`src/rtl/eth_tx_reply_arbiter.sv`:
```
// eth_tx_reply_arbiter
//   Round-robin scheduler that shares the single 64-bit AXI-Stream TX port
//   among the ARP, ICMP and UDP reply streams. It sits between the reply
//   builders and the 10G MAC TX. One source is granted at a time, and the
//   grant is held until that frame's tlast beat is accepted. The block also
//   counts transmitted frames and flags frames that run over length.
//
// Parameters
//   MAX_BEATS   beat limit per frame; reaching it without tlast sets o_err_overrun
//   IFG_CYCLES  idle cycles forced after each frame (only with ETH_TX_ARB_IFG_EN)
//
// Configuration macro
//   ETH_TX_ARB_IFG_EN  when defined, an IFG state holds the port idle for
//                      IFG_CYCLES cycles after every frame
//
// Ports
//   i_clk, i_reset                 clock, synchronous active-high reset
//   i_<src>_tvalid/tdata/tlast/tkeep, o_<src>_tready
//                                  reply streams, src = arp, icmp, udp
//   o_tx_axis_tvalid/tdata/tlast/tkeep, i_tx_axis_tready
//                                  stream towards the MAC
//   o_grant        one-hot active grant {udp,icmp,arp}, 0 when idle
//   o_busy         1 in any state other than IDLE
//   o_frame_cnt    frames completed, wraps at 16 bits
//   o_err_overrun  sticky over-length flag, cleared only by reset
module eth_tx_reply_arbiter #(
  parameter int MAX_BEATS  = 1024,
  parameter int IFG_CYCLES = 2
) (
  input  logic        i_clk,
  input  logic        i_reset,
  input  logic        i_arp_tvalid,
  input  logic [63:0] i_arp_tdata,
  input  logic        i_arp_tlast,
  input  logic [7:0]  i_arp_tkeep,
  output logic        o_arp_tready,
  input  logic        i_icmp_tvalid,
  input  logic [63:0] i_icmp_tdata,
  input  logic        i_icmp_tlast,
  input  logic [7:0]  i_icmp_tkeep,
  output logic        o_icmp_tready,
  input  logic        i_udp_tvalid,
  input  logic [63:0] i_udp_tdata,
  input  logic        i_udp_tlast,
  input  logic [7:0]  i_udp_tkeep,
  output logic        o_udp_tready,
  output logic        o_tx_axis_tvalid,
  output logic [63:0] o_tx_axis_tdata,
  output logic        o_tx_axis_tlast,
  output logic [7:0]  o_tx_axis_tkeep,
  input  logic        i_tx_axis_tready,
  output logic [2:0]  o_grant,
  output logic        o_busy,
  output logic [15:0] o_frame_cnt,
  output logic        o_err_overrun
);

`ifdef ETH_TX_ARB_IFG_EN
  localparam int IFG_LEN = IFG_CYCLES;
`else
  // IFG disabled: IFG_CYCLES is ignored and the IFG state is never entered.
  localparam int IFG_LEN = IFG_CYCLES * 0;
`endif

  localparam int BW = $clog2(MAX_BEATS + 1);
  localparam int IW = (IFG_LEN > 0) ? $clog2(IFG_LEN + 1) : 1;

  typedef enum logic [1:0] {
    IDLE = 2'd0,
    XFER = 2'd1,
    IFG  = 2'd2
  } state_t;

  state_t        state, state_next;
  logic [2:0]    grant, grant_next;
  logic [2:0]    rr_ptr, rr_ptr_next;
  logic [2:0]    req, winner, rdy;
  logic          sel_valid, sel_last;
  logic [63:0]   sel_data;
  logic [7:0]    sel_keep;
  logic          tx_valid, accept, last_accept;
  logic [BW-1:0] beat_cnt;
  logic [15:0]   frame_cnt;
  logic          err_overrun;
  logic [IW-1:0] ifg_cnt;

  assign req = {i_udp_tvalid, i_icmp_tvalid, i_arp_tvalid};

  // Search starts at the source after the last winner: ARP -> ICMP -> UDP -> ARP.
  always_comb begin
    winner = 3'b000;
    case (rr_ptr)
      3'b001: begin
        if      (req[1]) winner = 3'b010;
        else if (req[2]) winner = 3'b100;
        else if (req[0]) winner = 3'b001;
      end
      3'b010: begin
        if      (req[2]) winner = 3'b100;
        else if (req[0]) winner = 3'b001;
        else if (req[1]) winner = 3'b010;
      end
      default: begin
        if      (req[0]) winner = 3'b001;
        else if (req[1]) winner = 3'b010;
        else if (req[2]) winner = 3'b100;
      end
    endcase
  end

  always_comb begin
    sel_valid = 1'b0;
    sel_last  = 1'b0;
    sel_data  = '0;
    sel_keep  = '0;
    if (grant[0]) begin
      sel_valid = i_arp_tvalid;
      sel_last  = i_arp_tlast;
      sel_data  = i_arp_tdata;
      sel_keep  = i_arp_tkeep;
    end else if (grant[1]) begin
      sel_valid = i_icmp_tvalid;
      sel_last  = i_icmp_tlast;
      sel_data  = i_icmp_tdata;
      sel_keep  = i_icmp_tkeep;
    end else if (grant[2]) begin
      sel_valid = i_udp_tvalid;
      sel_last  = i_udp_tlast;
      sel_data  = i_udp_tdata;
      sel_keep  = i_udp_tkeep;
    end
  end

  assign tx_valid    = (state == XFER) && sel_valid;
  assign accept      = tx_valid && i_tx_axis_tready;
  assign last_accept = accept && sel_last;

  always_comb begin
    state_next  = state;
    grant_next  = grant;
    rr_ptr_next = rr_ptr;
    case (state)
      IDLE: begin
        if (|req) begin
          grant_next  = winner;
          rr_ptr_next = winner;
          state_next  = XFER;
        end
      end
      XFER: begin
        if (last_accept) begin
          grant_next = 3'b000;
          state_next = (IFG_LEN > 0) ? IFG : IDLE;
        end
      end
      IFG: begin
        if (ifg_cnt <= IW'(1)) state_next = IDLE;
      end
      default: state_next = IDLE;
    endcase
  end

  // Pointer resets to UDP so that ARP wins the first arbitration.
  always_ff @(posedge i_clk) begin
    if (i_reset) begin
      state  <= IDLE;
      grant  <= 3'b000;
      rr_ptr <= 3'b100;
    end else begin
      state  <= state_next;
      grant  <= grant_next;
      rr_ptr <= rr_ptr_next;
    end
  end

  always_ff @(posedge i_clk) begin
    if (i_reset) begin
      ifg_cnt <= '0;
    end else if (last_accept) begin
      ifg_cnt <= IW'(IFG_LEN);
    end else if (state == IFG && ifg_cnt != '0) begin
      ifg_cnt <= ifg_cnt - 1'b1;
    end
  end

  // The overrun flag is raised by the non-last beat that brings the count
  // to MAX_BEATS; the frame itself keeps flowing until its tlast.
  always_ff @(posedge i_clk) begin
    if (i_reset) begin
      beat_cnt    <= '0;
      frame_cnt   <= '0;
      err_overrun <= 1'b0;
    end else if (accept) begin
      if (sel_last) begin
        beat_cnt  <= '0;
        frame_cnt <= frame_cnt + 16'd1;
      end else begin
        if (beat_cnt < BW'(MAX_BEATS)) beat_cnt <= beat_cnt + 1'b1;
        if (beat_cnt >= BW'(MAX_BEATS - 1)) err_overrun <= 1'b1;
      end
    end
  end

  assign rdy = (state == XFER && i_tx_axis_tready) ? grant : 3'b000;

  assign o_arp_tready     = rdy[0];
  assign o_icmp_tready    = rdy[1];
  assign o_udp_tready     = rdy[2];
  assign o_tx_axis_tvalid = tx_valid;
  assign o_tx_axis_tdata  = tx_valid ? sel_data : 64'd0;
  assign o_tx_axis_tlast  = tx_valid && sel_last;
  assign o_tx_axis_tkeep  = tx_valid ? sel_keep : 8'd0;
  assign o_grant          = grant;
  assign o_busy           = (state != IDLE);
  assign o_frame_cnt      = frame_cnt;
  assign o_err_overrun    = err_overrun;

endmodule

```
`config.mk`:
```
export PLATFORM = ihp-sg13g2
export DESIGN_NAME = eth_tx_reply_arbiter
export DESIGN_NICKNAME = d
export VERILOG_FILES = /design/src/rtl/eth_tx_reply_arbiter.sv
export SDC_FILE = /design/constraint.sdc
export NUM_CORES = 1
export LEC_CHECK = 0
export BUFFER_PORTS_ARGS = -buffer_cell sg13g2_buf_2
export CAP_MARGIN = 20
export CORE_ASPECT_RATIO = 1.1
export CORE_MARGIN = 20
export CORE_UTILIZATION = 45
export CTS_CLUSTER_SIZE = 7
export DETAILED_ROUTE_END_ITERATION = 6
export GPL_ROUTABILITY_DRIVEN = 0
export PLACE_DENSITY = 0.87
export SLEW_MARGIN = 20
export SYNTH_ARGS = -nofsm -noshare
export SYNTH_HDL_FRONTEND = slang
export SYNTH_SLANG_ARGS = --single-unit
```
`constraint.sdc`:
```
create_clock -name i_clk -period 2.01 [get_ports i_clk]
set_input_delay 0.3015 -clock i_clk [delete_from_list [all_inputs] [get_ports i_clk]]
set_output_delay 0.3015 -clock i_clk [all_outputs]
set_load 0.05 [all_outputs]
```
==> results of run 1 <==
[metrics by stage]
| step | instance area [um2] | utilization [%] | total power, mW | hold WS [ns] | setup slack (ns) |
|---|---|---|---|---|---|
| 2_1_floorplan | 6539 | - | 1.279 | 0.2658 | 0.1647 |
| 3_3_place_gp | 9556 | 70.34 | 1.507 | 0.2815 | 0.2936 |
| 3_5_place_dp | 9556 | 70.34 | 1.523 | 0.2822 | 0.2466 |
| 4_1_cts | 9714 | 71.50 | 1.857 | 0.2555 | 0.0007775 |
| 5_1_grt | 9731 | 71.62 | 1.936 | 0.2463 | 0.006471 |
| 6_report | 9731 | 71.62 | 1.863 | 0.2564 | 0.1060 |
[registers in the layout, summed over array words and instances (netlist names)]
name and count:
o_frame_cnt 16, beat_cnt 11, o_grant 3, rr_ptr 3
o_err_overrun 1, state 1
[timing repair]
item	4_1_cts	5_1_grt
endpoints found under the setup margin	0	15
setup buffers	0	0
hold buffers	0	0
gates resized for setup	0	6
[cells by family after synthesis]
logic type / share of synthesized area, %
other: 0.1153
flip-flops: 27.25
multiplexers: 0.8651
buffers and inverters: 8.708
AO/OA/AOI/OAI: 21.68
AND/OR/NAND/NOR: 37.23
XOR/XNOR: 4.152
[cell usage after synthesis, drive strengths merged]
master	count	area share [%]
buf	55	7.5
o21ai	14	2.0
nor2	30	3.5
and2	7	1.0
nand3	8	1.2
nand4	14	2.4
or2	2	0.29
inv	14	1.2
a21oi	15	2.2
nor2b	79	11
and3	1	0.20
a22oi	2	0.34
nor3	78	11
dfrbpq	35	27
nor4	10	1.9
tiehi	1	0.12
xnor2	10	2.3
and4	1	0.23
a221oi	74	17
nand2b	3	0.43
xor2	8	1.8
nand3b	4	0.81
or3	3	0.61
nand2	18	2.1
mux2	3	0.87
[path summary, 6_finish.rpt]
path / startpoint / to / slack [ns]
max: o_grant[1]$_SDFFE_PP0P_ / o_tx_axis_tkeep[3] / 0.11
min: i_reset / beat_cnt[0]$_SDFFE_PP0P_ / 0.26
max reg2reg: o_grant[1]$_SDFFE_PP0P_ / beat_cnt[8]$_SDFFE_PP0P_ / 0.47
min reg2reg: beat_cnt[9]$_SDFFE_PP0P_ / beat_cnt[9]$_SDFFE_PP0P_ / 0.29
[final cells by class]
class | count | area [um2] | share of cell area (%)
clock buffer | 9 | 130.6 | 1.343
clock inverter | 5 | 27.22 | 0.2797
inverter | 14 | 76.20 | 0.7831
multi-input combinational | 384 | 4026 | 41.38
sequential | 35 | 1716 | 17.64
tie | 35 | 254.0 | 2.610
timing repair buffer | 398 | 3500 | 35.97
[metal layers]
layer   wire (um)  GRT usage [%]  vias to the layer above
Metal1          -              -                     2588
Metal2      12210          34.66                     2523
Metal3      13510          23.66                      316
Metal4       2314          1.422                        8
Metal5        191         0.3923                        -
[where the power goes]
group | switching (mW) | total [mW] | internal (mW)
Clock | 0.164 | 0.336 | 0.171
Sequential | 0.0110 | 0.964 | 0.953
Combinational | 0.304 | 0.563 | 0.259
Total | 0.479 | 1.86 | 1.38
==> flow_summary_export.csv, run 1 <==
group,metric,value,unit
status,status,"completed",
global_routing,grt_pass1_wl,39.67,mm
clock_tree,insertion_delay,0.22,ns
final_layout,instances_no_fill,880,
floorplan,die_x,152.7,um
clock_tree,cts_tree,"done",
power_and_ir_drop,cellPowerDensity,191.4,nW/um2
final_layout,layout_common_cells,"329 x buf_2, 78 x nor2b_1, 78 x nor3_1",
power_and_ir_drop,ir_worst_vdd,2644,uV
synth,yosysSeqAreaShare,27.25,%
timing,drv_fanout,0,
synth,ys_ff_latch,35,
timing,max_freq,0.5252,GHz
routing,drc_errors,0,
worst_setup_path,timing.critical_path.slowest_cell_delay,0.25,ns
clock_tree,path_clk_slew,0.04,ns
timing,fin_crit_sh,94.73,%
worst_setup_path,critPathLaunchType,"flop",
global_routing,grt-ovfl-total,0,
synth,syn_area,6292,um2
synth,yosys_warnings,1,
final_layout,layout_commonest_cell,"buf_2",
timing,rsz0062_at_grt,"no",
worst_setup_path,path_common_cell,"buf_2",
floorplan,die_h,164.0,um
floorplan,ioPinCount,323,
global_routing,antenna_found_initial,0,
synth,syn-instance-count,489,
clock_tree,cts_sinks,35,
global_routing,grt_pass1_vias,4998,
worst_setup_path,crit_family,"buffers and inverters",
routing,vias_per_cell,6.176,
timing,fin_setup_tns,0,ns
clock_tree,cts_buffers,9,
final_layout,diodes,0,
clock_tree,cts.path.max_buffers,2,
timing,slew_headroom,80.92,%
global_routing,grt_use_total,14.64,%
power_and_ir_drop,power.leakage,294.0,nW
worst_setup_path,rr_worst_depth,9,
worst_setup_path,cp.depth,7,
timing,hold_viol_final,0,
routing,first_pass_iters,6,
worst_setup_path,path_class,"reg2out",
worst_setup_path,required,1.71,ns
worst_setup_path,critPathBufInv,5,
run,maxCapViolCount,0,
floorplan,num_rows,32,
worst_setup_path,cp_max_fo,8,
routing,routed_wl,28.23,mm
floorplan,start_util,46.31,%
floorplan,tapCellCount,0,
global_routing,grt_max_degree,9,
floorplan,core-area,13590,um2
final_layout,syn2layout_area_growth,54.64,%
clock_tree,htree_levels,3,
clock_tree,cts-root-buf,"buf_4",
timing,clock_skew,0.004280,ns
worst_setup_path,cp_cell_sequence,"buf_2 -> buf_1 -> buf_1 -> buf_2 -> a221oi_1 -> nor3_1 -> buf_2",
timing,maxSlewViolCount,0,
routing,wl_per_cell,32.07,um
final_layout,nNetsFinal,1102,
routing,ant_nets,0,
placed_design,placed_cells,866,
worst_hold_path,hp-class,"in2reg",
worst_setup_path,endpoint_kind,"output port",
timing,setup_viol_count_final,0,
final_layout,drive_gt1_share,39.09,%
routing,initialDrtViolationCount,396,
final_layout,nFillCells,719,
floorplan,dieArea,25050,um2
synth,ys_types,30,
worst_setup_path,cp.arrival,1.60,ns
timing,worstMarginPinSlew,0.4783,ns
routing,vias,5435,
synth,synth.avg_cell_area,12.87,um2
worst_setup_path,slowest_stage,"dfrbpq_1",
timing,period_minus_slack,1.904,ns
worst_hold_path,whs_path_depth,2,
placed_design,io_buffers,322,
placed_design,dp_hpwl,25.31,mm
Power figures use the tool's default switching activity.
==> run 2: changes to the inputs <==
- ABC_AREA: default -> 1
- PLACE_DENSITY: 0.87 -> 0.89
==> run 2 against run 1 <==
  * Synthesized cell count shrank 1.4%
  * Sequential power decreased by 0.4%
  * Synthesized area decreased by 6.2%
  * Flip-flop and latch count is the same
  * Non-clock buffer count decreased by 14
  * Clock skew hardly changed
  * Cell area is 4.3% lower
  * Wire length decreased by 4.1%
  * Critical path depth rose by 2
  * Sequential share of layout area rose by 0.77 points
  * Critical path type unchanged
  * Critical endpoint is now o_tx_axis_tdata[7]
  * Largest cell class unchanged
  * Highest routed layer unchanged
==> flow_summary_export.csv, run 2 <==
group,metric,value,unit
synth,synth_top_area_share,29.04,%
global_routing,grt_pass1_vias,4726,
placed_design,io_buffers,322,
run,maxCapViolCount,0,
floorplan,start_util,46.24,%
final_layout,nNetsFinal,1087,
synth,synth_largest_area_cell,"dfrbpq_1",
final_layout,ff_latch_area,1715,um2
final_layout,layout_common_cells,"331 x buf_2, 94 x nor2_1, 91 x nor3_1",
global_routing,grt_use_total,14.46,%
worst_setup_path,required,1.71,ns
synth,ys.flop_type,"dfrbpq_1",
clock_tree,cts_tree,"done",
synth,synthTopCellsByCount,"94 x nor2_1, 92 x nor3_1, 72 x a221oi_1",
routing,initialDrtViolationCount,459,
timing,setup_viol_count_final,0,
synth,synth.avg_cell_area,12.25,um2
final_layout,instances_no_fill,865,
floorplan,num_rows,31,
timing,slew_headroom,84.77,%
clock_tree,cts.path.max_buffers,2,
clock_tree,cts_sinks,35,
routing,wl_per_cell,31.28,um
routing,vias_per_cell,6.101,
worst_setup_path,endpoint_kind,"output port",
floorplan,tapCellCount,0,
clock_tree,hold_buffers,0,
global_routing,grt-ovfl-total,0,
synth,syn_area,5904,um2
routing,ant_nets,0,
status,status,"completed",
synth,yosys_warnings,1,
clock_tree,insertion_delay,0.22,ns
routing,vias,5277,
synth,synth.area.top_cells,"dfrbpq_1 29%, a221oi_1 18%, nor3_1 14%, nor2_1 12%, buf_1 5.4%",
worst_setup_path,cp_max_fo,8,
synth,ys_types,28,
timing,fin_setup_tns,0,ns
synth,ys_ff_latch,35,
timing,clock_skew,0.004583,ns
placed_design,placed_cells,851,
global_routing,antenna_found_initial,0,
final_layout,layout_commonest_cell,"buf_2",
power_and_ir_drop,power.leakage,264.2,nW
floorplan,core-area,12770,um2
worst_setup_path,cp.arrival,1.60,ns
clock_tree,path_clk_slew,0.04,ns
timing,period_minus_slack,1.897,ns
global_routing,grt_pass1_wl,38.02,mm
synth,yosysSeqAreaShare,29.04,%
floorplan,die_h,160.1,um
timing,worstMarginPinSlew,0.3818,ns
final_layout,multi_input_area,3622,um2
routing,drc_errors,0,
timing,fin_crit_sh,94.37,%
synth,yosysMostFrequentCell,"nor2_1",
power_and_ir_drop,ir_worst_vdd,2416,uV
worst_hold_path,hp-class,"in2reg",
floorplan,ioPinCount,323,
timing,drv_fanout,0,
clock_tree,cts-root-buf,"buf_4",
floorplan,die_x,149.2,um
global_routing,grt_max_degree,9,
timing,maxSlewViolCount,0,
final_layout,diodes,0,
routing,first_pass_iters,5,
synth,syn-instance-count,482,
final_layout,drive_gt1_share,41.97,%
final_layout,largest_reg_flops,16,
final_layout,syn2layout_area_growth,57.78,%
power_and_ir_drop,cellPowerDensity,194.4,nW/um2
clock_tree,htree_levels,3,
placed_design,dp_hpwl,23.98,mm
clock_tree,cts_buffers,9,
worst_setup_path,critPathLaunchType,"flop",
routing,routed_wl,27.06,mm
timing,rsz0062_at_grt,"yes",
floorplan,dieArea,23890,um2
timing,max_freq,0.5272,GHz
timing,hold_viol_final,0,
final_layout,nFillCells,683,
worst_setup_path,path_class,"reg2out",
run 2: metrics by stage:
stage / util (%) / power [mW] / worst slack [ns] / instance area (um2) / hold slack (ns)
after floorplan: - / 1.230 / 0.1742 / 6151 / 0.2700
final: 72.96 / 1.811 / 0.1132 / 9315 / 0.2505
after CTS: 72.56 / 1.802 / 0.005964 / 9264 / 0.2419
after global placement: 71.31 / 1.451 / 0.2960 / 9105 / 0.2815
after global routing: 72.96 / 1.888 / -0.05154 / 9315 / 0.2395
after detailed placement: 71.31 / 1.467 / 0.2089 / 9105 / 0.2959
run 2: logic make-up (layout without fill, tap and decap cells):
family          count (synthesis)  in the layout  share of synthesized area (%)
simple gates                  257            257                          36.54
buf+inv                        75            424                          9.650
flops                          35             35                          29.04
xor+xnor                        4              4                         0.9834
compound gates                110            110                          23.66
other cells                     1             35                         0.1229
run 2: area by class of cell:
type	instances	area share [%]
Timing Repair Buffer	384	36.68
Sequential cell	35	18.41
Multi-Input combinational cell	371	38.88
Tie cell	35	2.727
Clock buffer	9	1.402
Inverter	26	1.617
Clock inverter	5	0.2922
run 2: path summary, 6_finish.rpt:
check	slack, ns	from	cells after the start	end
worst max-delay path	0.11	o_grant[2]$_SDFFE_PP0P_	9	o_tx_axis_tdata[7]
worst min-delay path	0.25	i_reset	2	o_frame_cnt[11]$_SDFFE_PP0P_
worst max register to register	0.27	o_grant[0]$_SDFFE_PP0P_	11	o_frame_cnt[12]$_SDFFE_PP0P_
worst min register to register	0.31	beat_cnt[7]$_SDFFE_PP0P_	2	beat_cnt[7]$_SDFFE_PP0P_
run 2: worst max-delay path, cell delays in order, from the launching register on:
cell	delay, ns
dfrbpq_1	0.21
inv_1	0.07
nor2_2	0.12
buf_4	0.15
buf_1	0.15
buf_2	0.15
buf_2	0.14
a221oi_1	0.10
nor3_1	0.12
buf_2	0.18
run 2: power by group:
group	total [mW]	internal [mW]	switching [mW]
clock network	0.336	0.171	0.165
logic	0.514	0.215	0.300
registers	0.960	0.952	0.00739
total	1.81	1.34	0.472
run 2: timing repair:
action | in CTS | in global routing
gates resized for setup | 1 | 17
pin swaps | 0 | 0
setup endpoints to repair | 2 | 55
setup buffers | 0 | 0
run 2: metal layers:
metal,wire [um],GRT usage (%),part of all wire (%),vias up
Metal1,-,-,-,2504
Metal4,1908,1.104,7.1,6
Metal2,12810,36.44,47,2431
Metal5,74,0,0.27,-
Metal3,12260,21.97,45,336
==> run 3: changes to the inputs <==
- RECOVER_POWER: default -> 50
==> run 3 against run 2 <==
  * Clock skew about the same
  * Sequential power barely moved
  * Global-route usage unchanged
  * Worst setup slack got worse by 0.0085 ns
  * Combinational power about the same
  * Flip-flop and latch count unchanged
  * Largest power group unchanged
  * Die area unchanged
  * First-iteration DRC count shrank 10%
  * Clock power barely moved
  * Fmax fell by 0.44%
  * Register-to-register slack is essentially flat
==> flow_summary_export.csv, run 3 (synthesized netlist as in run 2, its figures left out) <==
group,metric,value,unit
status,status,"completed",
final_layout,syn2layout_area_growth,57.62,%
power_and_ir_drop,report.power.total,1.811,mW
timing,whs,0.2503,ns
clock_tree,cts-root-buf,"buf_4",
floorplan,die_x,149.2,um
timing,clock_skew,0.004875,ns
floorplan,start_util,46.24,%
routing,wl_per_cell,31.30,um
worst_setup_path,startpoint,"o_grant[2]$_SDFFE_PP0P_",
timing,setup_viol_count_final,0,
routing,initialDrtViolationCount,413,
floorplan,core-area,12770,um2
worst_setup_path,r2r_setup_slack,0.27,ns
worst_setup_path,slowest_stage,"dfrbpq_1",
clock_tree,insertion_delay,0.22,ns
timing,maxSlewViolCount,0,
final_layout,nNetsFinal,1087,
routing,vias,5314,
worst_setup_path,endpoint_kind,"output port",
timing,drv_fanout,0,
placed_design,dp_hpwl,23.98,mm
power_and_ir_drop,cellPowerDensity,194.6,nW/um2
final_layout,drive_gt1_share,41.39,%
worst_setup_path,endpoint,"o_tx_axis_tdata[7]",
routing,routed_wl,27.07,mm
placed_design,io_buffers,322,
clock_tree,cts.path.max_buffers,2,
timing,slew_headroom,84.69,%
clock_tree,post-cts-setup-buffers,0,
final_layout,layout_common_cells,"326 x buf_2, 94 x nor2_1, 91 x nor3_1",
power_and_ir_drop,power.leakage,263.8,nW
routing,ant_nets,0,
clock_tree,path_clk_slew,0.04,ns
power_and_ir_drop,ir_worst_vdd,2416,uV
timing,period_minus_slack,1.905,ns
floorplan,dieArea,23890,um2
worst_setup_path,cp_max_fo,8,
global_routing,grt-ovfl-total,0,
worst_setup_path,timing.critical_path.slowest_cell_delay,0.21,ns
worst_setup_path,r2r-start,"o_grant[0]$_SDFFE_PP0P_",
routing,drc_errors,0,
worst_setup_path,required,1.71,ns
timing,max_freq,0.5249,GHz
timing,hold_viol_final,0,
clock_tree,cts_sinks,35,
final_layout,largest_reg_flops,16,
worst_hold_path,hp-class,"in2reg",
floorplan,ioPinCount,323,
global_routing,grt_pass1_vias,4726,
worst_setup_path,path_common_cell,"buf_2",
routing,first_pass_iters,5,
timing,worstMarginPinSlew,0.3838,ns
worst_setup_path,path_class,"reg2out",
final_layout,multi_input_area,3622,um2
floorplan,tapCellCount,0,
floorplan,num_rows,31,
floorplan,die_h,160.1,um
final_layout,final_core_util,72.89,%
routing,vias_per_cell,6.143,
timing,fin_crit_sh,94.79,%
global_routing,grt_pass1_wl,38.02,mm
final_layout,nFillCells,688,
final_layout,layout_commonest_cell,"buf_2",
worst_setup_path,cp.arrival,1.60,ns
clock_tree,htree_levels,3,
worst_setup_path,cp_cell_sequence,"inv_1 -> nor2_2 -> buf_4 -> buf_1 -> buf_2 -> buf_2 -> a221oi_1 -> nor3_1 -> buf_2",
worst_setup_path,rr_endpoint,"o_frame_cnt[12]$_SDFFE_PP0P_",
global_routing,grt_use_total,14.46,%
worst_setup_path,rr_worst_depth,11,
run,maxCapViolCount,0,
final_layout,diodes,0,
worst_setup_path,critPathLaunchType,"flop",
clock_tree,cts_tree,"done",
global_routing,antenna_found_initial,0,
global_routing,grt_max_degree,9,
clock_tree,cts_buffers,9,
final_layout,ff_latch_area,1715,um2
timing,rsz0062_at_grt,"yes",
## run 3: cell count changes in the layout (fill, tap and decap cells not counted)
| cell | delta |
|---|---|
| buf_1 | +5 |
| buf_2 | -5 |
## run 3: where the power goes
part           switching [mW]  internal [mW]
Clock                   0.165          0.171
Sequential            0.00732          0.952
Combinational           0.300          0.214
Total                   0.472           1.34
## run 3: area by class of cell
| cell class | count | area share [%] |
|---|---|---|
| clock buffer | 9 | 1.404 |
| clock inverter | 5 | 0.2925 |
| inverter | 26 | 1.618 |
| multi-input combinational | 371 | 38.92 |
| sequential | 35 | 18.42 |
| tie | 35 | 2.730 |
| timing repair buffer | 384 | 36.62 |
## run 3: worst min path at each step
stage | start | to | slack, ns | cells past startpoint
after detailed placement | beat_cnt[1]$_SDFFE_PP0P_ | beat_cnt[1]$_SDFFE_PP0P_ | 0.30 | 2
final | i_reset | o_frame_cnt[11]$_SDFFE_PP0P_ | 0.25 | 2
after floorplan | beat_cnt[7]$_SDFFE_PP0P_ | beat_cnt[7]$_SDFFE_PP0P_ | 0.27 | 2
after global routing | i_reset | o_frame_cnt[11]$_SDFFE_PP0P_ | 0.24 | 2
after CTS | i_reset | o_frame_cnt[11]$_SDFFE_PP0P_ | 0.24 | 2
after global placement | beat_cnt[7]$_SDFFE_PP0P_ | beat_cnt[7]$_SDFFE_PP0P_ | 0.28 | 2
## run 3: worst max-delay path, delay by kind of cell (launching register included)
| family | cells | cell delay [ns] |
|---|---|---|
| AND/OR/NAND/NOR | 2 | 0.25 |
| flip-flops | 1 | 0.21 |
| AO/OA/AOI/OAI | 1 | 0.10 |
| buffers and inverters | 6 | 0.84 |
## run 3: repair_timing
item / 4_1_cts / 5_1_grt
hold buffers: 0 / 0
setup endpoints to repair: 2 / 55
resized for setup: 1 / 17
## run 3: per-stage QoR
stage | area [um2] | instances | setup TNS, ns | setup WS, ns
floorplan | 6151 | 516 | 0 | 0.1742
CTS | 9264 | 865 | 0 | 0.005964
global route | 9306 | 865 | -0.09022 | -0.05154
finish | 9306 | 865 | 0 | 0.1048
detailed placement | 9105 | 851 | 0 | 0.2089
global placement | 9105 | 851 | 0 | 0.2960
## run 3: layer usage
metal | track usage (%) | up-vias | wire length, um
Metal2 | 36.44 | 2449 | 12680
Metal1 | - | 2503 | -
Metal3 | 21.97 | 354 | 12270
Metal4 | 1.104 | 8 | 2083
Metal5 | 0 | - | 43
